`src/rtl/uart_rx_if.sv`:
```
// uart_rx_if: byte-side and line-side signals of the UART receiver.
// The master side drives the serial line and the read strobe. The slave side
// is the receiver, which returns the buffered byte and its status flags.
interface uart_rx_if;
    logic       rx;
    logic       read_en;
    logic [7:0] data;
    logic       data_valid;
    logic       frame_error;
    logic       overrun;

    modport master (
        output rx,
        output read_en,
        input  data,
        input  data_valid,
        input  frame_error,
        input  overrun
    );

    modport slave (
        input  rx,
        input  read_en,
        output data,
        output data_valid,
        output frame_error,
        output overrun
    );
endinterface

```
`src/rtl/uart_rx.sv`:
```
// uart_rx: 8N1 UART receiver with a one-entry byte buffer.
// The line is synchronised, and the start bit is confirmed at its centre.
// Each following bit is then sampled one bit period after the previous one.
// Completed bytes are held until the CPU reads them. A low stop bit is
// reported as a sticky framing error, and a byte that lands on an unread
// byte is reported as a sticky overrun.
module uart_rx #(
    parameter int CLKS_PER_BIT = 434
) (
    input  logic      clk,
    input  logic      rst,
    uart_rx_if.slave  bus
);

    localparam int CNT_W = (CLKS_PER_BIT > 2) ? $clog2(CLKS_PER_BIT) : 2;
    localparam logic [CNT_W-1:0] CNT_LAST = CNT_W'(CLKS_PER_BIT - 1);
    localparam logic [CNT_W-1:0] CNT_HALF = CNT_W'((CLKS_PER_BIT / 2) - 1);

    typedef enum logic [1:0] {
        IDLE  = 2'd0,
        START = 2'd1,
        DATA  = 2'd2,
        STOP  = 2'd3
    } state_t;

    // Synchroniser flops (idle level is 1)
    logic             sync_meta_r;
    logic             rx_s;

    // Frame FSM and datapath
    state_t           state_r;
    state_t           state_nxt;
    logic [CNT_W-1:0] clk_cnt_r;
    logic [CNT_W-1:0] clk_cnt_nxt;
    logic [2:0]       bit_idx_r;
    logic [2:0]       bit_idx_nxt;
    logic [7:0]       shift_r;
    logic [7:0]       shift_nxt;

    // One-cycle frame outcome strobes from the FSM
    logic             complete_s;
    logic             stop_bad_s;

    // Registered outputs
    logic [7:0]       data_r;
    logic             data_valid_r;
    logic             frame_error_r;
    logic             overrun_r;

    // Two-flop synchroniser bringing the asynchronous pin into the clk domain
    always_ff @(posedge clk) begin
        if (rst) begin
            sync_meta_r <= 1'b1;
            rx_s        <= 1'b1;
        end else begin
            sync_meta_r <= bus.rx;
            rx_s        <= sync_meta_r;
        end
    end

    // FSM state, bit-period counter, bit index and shift register
    always_ff @(posedge clk) begin
        if (rst) begin
            state_r   <= IDLE;
            clk_cnt_r <= {CNT_W{1'b0}};
            bit_idx_r <= 3'd0;
            shift_r   <= 8'h00;
        end else begin
            state_r   <= state_nxt;
            clk_cnt_r <= clk_cnt_nxt;
            bit_idx_r <= bit_idx_nxt;
            shift_r   <= shift_nxt;
        end
    end

    // Next-state logic: centre-of-bit sampling and frame outcome strobes
    always_comb begin
        state_nxt   = state_r;
        clk_cnt_nxt = clk_cnt_r;
        bit_idx_nxt = bit_idx_r;
        shift_nxt   = shift_r;
        complete_s  = 1'b0;
        stop_bad_s  = 1'b0;

        case (state_r)
            IDLE: begin
                if (rx_s == 1'b0) begin
                    clk_cnt_nxt = {CNT_W{1'b0}};
                    state_nxt   = START;
                end else begin
                    state_nxt   = IDLE;
                end
            end

            START: begin
                if (clk_cnt_r == CNT_HALF) begin
                    // Still low at mid-bit is a real start bit. Otherwise it was a glitch.
                    if (rx_s == 1'b0) begin
                        clk_cnt_nxt = {CNT_W{1'b0}};
                        bit_idx_nxt = 3'd0;
                        state_nxt   = DATA;
                    end else begin
                        state_nxt   = IDLE;
                    end
                end else begin
                    clk_cnt_nxt = clk_cnt_r + CNT_W'(1);
                end
            end

            DATA: begin
                if (clk_cnt_r == CNT_LAST) begin
                    shift_nxt   = {rx_s, shift_r[7:1]};
                    clk_cnt_nxt = {CNT_W{1'b0}};
                    if (bit_idx_r == 3'd7) begin
                        state_nxt   = STOP;
                    end else begin
                        bit_idx_nxt = bit_idx_r + 3'd1;
                    end
                end else begin
                    clk_cnt_nxt = clk_cnt_r + CNT_W'(1);
                end
            end

            STOP: begin
                if (clk_cnt_r == CNT_LAST) begin
                    // Leaving at stop-bit centre lets an immediate next start bit be seen
                    clk_cnt_nxt = {CNT_W{1'b0}};
                    state_nxt   = IDLE;
                    if (rx_s == 1'b1) begin
                        complete_s = 1'b1;
                    end else begin
                        stop_bad_s = 1'b1;
                    end
                end else begin
                    clk_cnt_nxt = clk_cnt_r + CNT_W'(1);
                end
            end

            default: begin
                state_nxt   = IDLE;
                clk_cnt_nxt = {CNT_W{1'b0}};
                bit_idx_nxt = 3'd0;
            end
        endcase
    end

    // Byte buffer and sticky status flags, including the completion/read interplay
    always_ff @(posedge clk) begin
        if (rst) begin
            data_r        <= 8'h00;
            data_valid_r  <= 1'b0;
            frame_error_r <= 1'b0;
            overrun_r     <= 1'b0;
        end else if (complete_s) begin
            data_r       <= shift_r;
            data_valid_r <= 1'b1;
            if (bus.read_en) begin
                // The read consumes the old byte. The new byte takes its place, so nothing is lost.
                frame_error_r <= 1'b0;
                overrun_r     <= 1'b0;
            end else if (data_valid_r) begin
                overrun_r <= 1'b1;
            end else begin
                overrun_r <= overrun_r;
            end
        end else if (stop_bad_s) begin
            // A fresh framing error is kept even when a read lands in the same cycle
            frame_error_r <= 1'b1;
            if (bus.read_en) begin
                data_valid_r <= 1'b0;
                overrun_r    <= 1'b0;
            end else begin
                data_valid_r <= data_valid_r;
            end
        end else if (bus.read_en) begin
            data_valid_r  <= 1'b0;
            frame_error_r <= 1'b0;
            overrun_r     <= 1'b0;
        end else begin
            data_valid_r  <= data_valid_r;
        end
    end

    assign bus.data        = data_r;
    assign bus.data_valid  = data_valid_r;
    assign bus.frame_error = frame_error_r;
    assign bus.overrun     = overrun_r;

endmodule

```
`src/flat_wrapper.sv`:
```
// flat-port wrapper written by rule: the top's interface ports become plain ports
module uart_rx_flat 
#(
    parameter int CLKS_PER_BIT = 434
)
  (clk, rst, bus_rx, bus_read_en, bus_data, bus_data_valid, bus_frame_error, bus_overrun);
  uart_rx_if bus_i ();
  input  logic clk;
  input  logic rst;
  input wire logic [$bits(bus_i.rx)-1:0] bus_rx;
  input wire logic [$bits(bus_i.read_en)-1:0] bus_read_en;
  output wire logic [$bits(bus_i.data)-1:0] bus_data;
  output wire logic [$bits(bus_i.data_valid)-1:0] bus_data_valid;
  output wire logic [$bits(bus_i.frame_error)-1:0] bus_frame_error;
  output wire logic [$bits(bus_i.overrun)-1:0] bus_overrun;
  assign bus_i.rx = bus_rx;
  assign bus_i.read_en = bus_read_en;
  assign bus_data = bus_i.data;
  assign bus_data_valid = bus_i.data_valid;
  assign bus_frame_error = bus_i.frame_error;
  assign bus_overrun = bus_i.overrun;
  uart_rx #(.CLKS_PER_BIT(CLKS_PER_BIT)) u_core (.clk(clk), .rst(rst), .bus(bus_i));
endmodule
```
`config.mk`:
```
export PLATFORM = asap7
export DESIGN_NAME = uart_rx_flat
export DESIGN_NICKNAME = d
export VERILOG_FILES = /design/src/rtl/uart_rx_if.sv /design/src/rtl/uart_rx.sv /design/src/flat_wrapper.sv
export SDC_FILE = /design/constraint.sdc
export NUM_CORES = 1
export LEC_CHECK = 0
export ABC_AREA = 1
export BUFFER_PORTS_ARGS = -buffer_cell BUFx3_ASAP7_75t_R
export CORE_MARGIN = 1
export CORE_UTILIZATION = 35
export CORNER = WC
export DETAILED_ROUTE_END_ITERATION = 8
export GPL_TIMING_DRIVEN = 0
export PLACE_DENSITY = 0.54
export REMOVE_ABC_BUFFERS = 1
export SYNTH_ARGS = -nofsm -noshare
export SYNTH_HDL_FRONTEND = slang
export SYNTH_SLANG_ARGS = --single-unit
export TNS_END_PERCENT = 20
```
`constraint.sdc`:
```
# times in ps, capacitances in fF
create_clock -name clk -period 580 [get_ports clk]
set_input_delay 87 -clock clk [delete_from_list [all_inputs] [get_ports clk]]
set_output_delay 87 -clock clk [all_outputs]
set_load 1 [all_outputs]
```
==> out/metrics.cfg <==
[placement]
gp_congestion=0.506
hpwl_um=334
port_buffers=14
placed_cell_area_um2=32.3

[clock_tree]
cts_setup_buffers=0
clock-sinks=35
clk_latency_ps=79
ctsHoldBuffers=0
clockBufferDepth=2
clkTransAtPathRegs_ps=57
cts_resized=0
htree_levels=2
cts_tree=built
numCtsBuffers=5
cts-root-buf=BUFx2

[yosys]
yosys_warnings=1
synth_area_per_cell_um2=0.130
ys.flop_type=DFFHQNx1
syn_area_um2=30.6
synth-compound-area-share=0.251
synth_top_area_share=0.334
ys_ff_latch=35
synth_cells=235
synthArstFlopShare=0
netlist_top_cells_area=DFFHQNx1, AOI21x1, NAND2x1, OAI21x1, INVx1
yosysUniqueCellTypes=31
yosysSeqAreaShare=0.334
synth_xor_area_frac=0.0210
synth_simple_gate_area_share=0.278
synth_comb_area_leader=simple AND/OR/NAND/NOR gates
synth-adder-area-share=0
synth_most_common_cell=DFFHQNx1
yosysTopAreaCell=DFFHQNx1
synthTopCellsByCount=DFFHQNx1, INVx1, AOI21x1

[finish]
drive_gt1_frac=0.224
area_growth_pct=10.4
antennaDiodeCount=0
multi_input_area_um2=16.8
final_util=0.396
regArea_um2=10.2
final_nets=249
fin_area_um2=33.8
n_fill_cell=422

[pwr]
cellPowerDensity_nw_per_um2=5210
finalPower_mw=0.176
ir_worst_vdd_v=0.00150
leakagePower_nw=420

[timing]
fin_skew_ps=7.02
final.min_clock_period_ps=441
tns_ps=0
rsz0062_at_grt=no
relSlewSlack=0.215
fmax_ghz=2.27
hold_viol=0
period_share=0.761
max_slew.worst_pin.slew_ps=251
maxSlewViolCount=0
setup_viol=0

[global_routing]
grt_pass1_wl_um=799
grt_usage=0.0493
grt_pass1_vias=1693
overflow=0
grt_max_degree=26

[die]
coreArea_um2=85.3
die_x_um=11.3
dieHeight_um=11.3
die_area_um2=129
ios=15
rows=34
start_util=0.358

[min_path]
min_path_type=in2reg
holdPathEnd=u_core.sync_meta_r$_SDFF_PP1_
whs_path_depth=2
min_from=bus_rx

[routing]
vias_per_cell=5.64
drtPass1Iterations=2
drtIter0Drc=26
drc=0
antenna_left=0
wl_um=463
wl_per_cell_um=1.47
via_count=1772

[setup_path]
cp-start-kind=flip-flop
rr_startpoint=u_core.clk_cnt_r[0]$_SDFF_PP0_
critical_path_required_ps=636
r2r-end=u_core.clk_cnt_r[4]$_SDFF_PP0_
critPathArrivalTime_ps=497
r2r_cells=8
critPathCaptureType=flip-flop
r2r_setup_slack_ps=139
worstSetupPathType=reg2reg
crit_fanout=6

[run]
max-cap-violations=0

[outcome]
outcome=finished, final reports clean

-- report_power, final --
group	switching [mW]	internal (mW)	leakage [nW]	total, mW
registers	0.00699	0.0596	89.6	0.0667
clock network	0.0209	0.0396	28.8	0.0605
logic	0.0322	0.0161	302	0.0486
-- cell usage in the layout (no fill, tap or decap), types with 6 or more instances in the layout --
| cell type | n |
|---|---|
| AO21x1 | 12 |
| AOI21x1 | 32 |
| BUFx3 | 14 |
| DFFHQNx1 | 35 |
| INVx1 | 33 |
| NAND2x1 | 24 |
| NAND3x1 | 9 |
| NOR2x1 | 16 |
| NOR2x2 | 6 |
| OA21x2 | 6 |
| OAI21x1 | 17 |
| OR3x1 | 7 |
-- through the flow --
stage / setup WS, ps / hold WS, ps / std cells
after global routing: 123 / 22.1 / 314
after global placement: 152 / 67.7 / 306
after detailed placement: 155 / 68.7 / 306
after floorplan: 188 / 67.4 / 224
after CTS: 142 / 27.2 / 314
final: 139 / 30.9 / 314
-- metal layers --
layer | GRT usage | vias to the layer above | wire length, µm
M5 | 0.0143 | 0 | 12
M3 | 0.0869 | 47 | 206
M6 | 0 | 0 | 0
M4 | 0.0151 | 11 | 22
M2 | 0.126 | 949 | 221
M7 | 0 | - | 0
M1 | - | 765 | -
-- registers in the layout, indices dropped and copies added, names as in the netlist --
| signal | flops |
|---|---|
| u_core.bit_idx_r | 3 |
| u_core.bus.data | 8 |
| u_core.bus.data_valid | 1 |
| u_core.bus.frame_error | 1 |
| u_core.bus.overrun | 1 |
| u_core.clk_cnt_r | 9 |
| u_core.rx_s | 1 |
| u_core.shift_r | 8 |
| u_core.state_r | 2 |
| u_core.sync_meta_r | 1 |
-- kinds of logic (layout without fill, tap and decap cells) --
logic type / Yosys count / count (layout)
AO/OA/AOI/OAI: 69 / 69
XOR/XNOR: 4 / 4
buffers and inverters: 52 / 63
flip-flops: 35 / 35
AND/OR/NAND/NOR: 75 / 75
-- worst max-delay path by stage --
| stage | slack, ps | from | to | depth (start not counted) |
|---|---|---|---|---|
| floorplan | 188 | u_core.clk_cnt_r[0]$_SDFF_PP0_ | u_core.clk_cnt_r[4]$_SDFF_PP0_ | 8 |
| global placement | 152 | u_core.clk_cnt_r[0]$_SDFF_PP0_ | u_core.clk_cnt_r[5]$_SDFF_PP0_ | 8 |
| detailed placement | 155 | u_core.clk_cnt_r[0]$_SDFF_PP0_ | u_core.clk_cnt_r[4]$_SDFF_PP0_ | 8 |
| CTS | 142 | u_core.clk_cnt_r[0]$_SDFF_PP0_ | u_core.clk_cnt_r[4]$_SDFF_PP0_ | 8 |
| global route | 123 | u_core.clk_cnt_r[0]$_SDFF_PP0_ | u_core.clk_cnt_r[4]$_SDFF_PP0_ | 8 |
| finish | 139 | u_core.clk_cnt_r[0]$_SDFF_PP0_ | u_core.clk_cnt_r[4]$_SDFF_PP0_ | 8 |
-- layout make-up --
type | count | area share
tap | 68 | 0.0587
sequential | 35 | 0.302
inverter | 41 | 0.0618
timing repair buffer | 14 | 0.0363
clock buffer | 8 | 0.0428
multi-input combinational | 148 | 0.498
-- critical path: stages (launching register included) --
cell,delay (ps)
DFFHQNx1,144
INVx4,32
NAND2x2,37
NOR3x2,44
AOI21x1,38
NOR2x1,48
INVx3,33
NAND2x1,20
AOI21x1,18
Power figures use the tool's default switching activity.
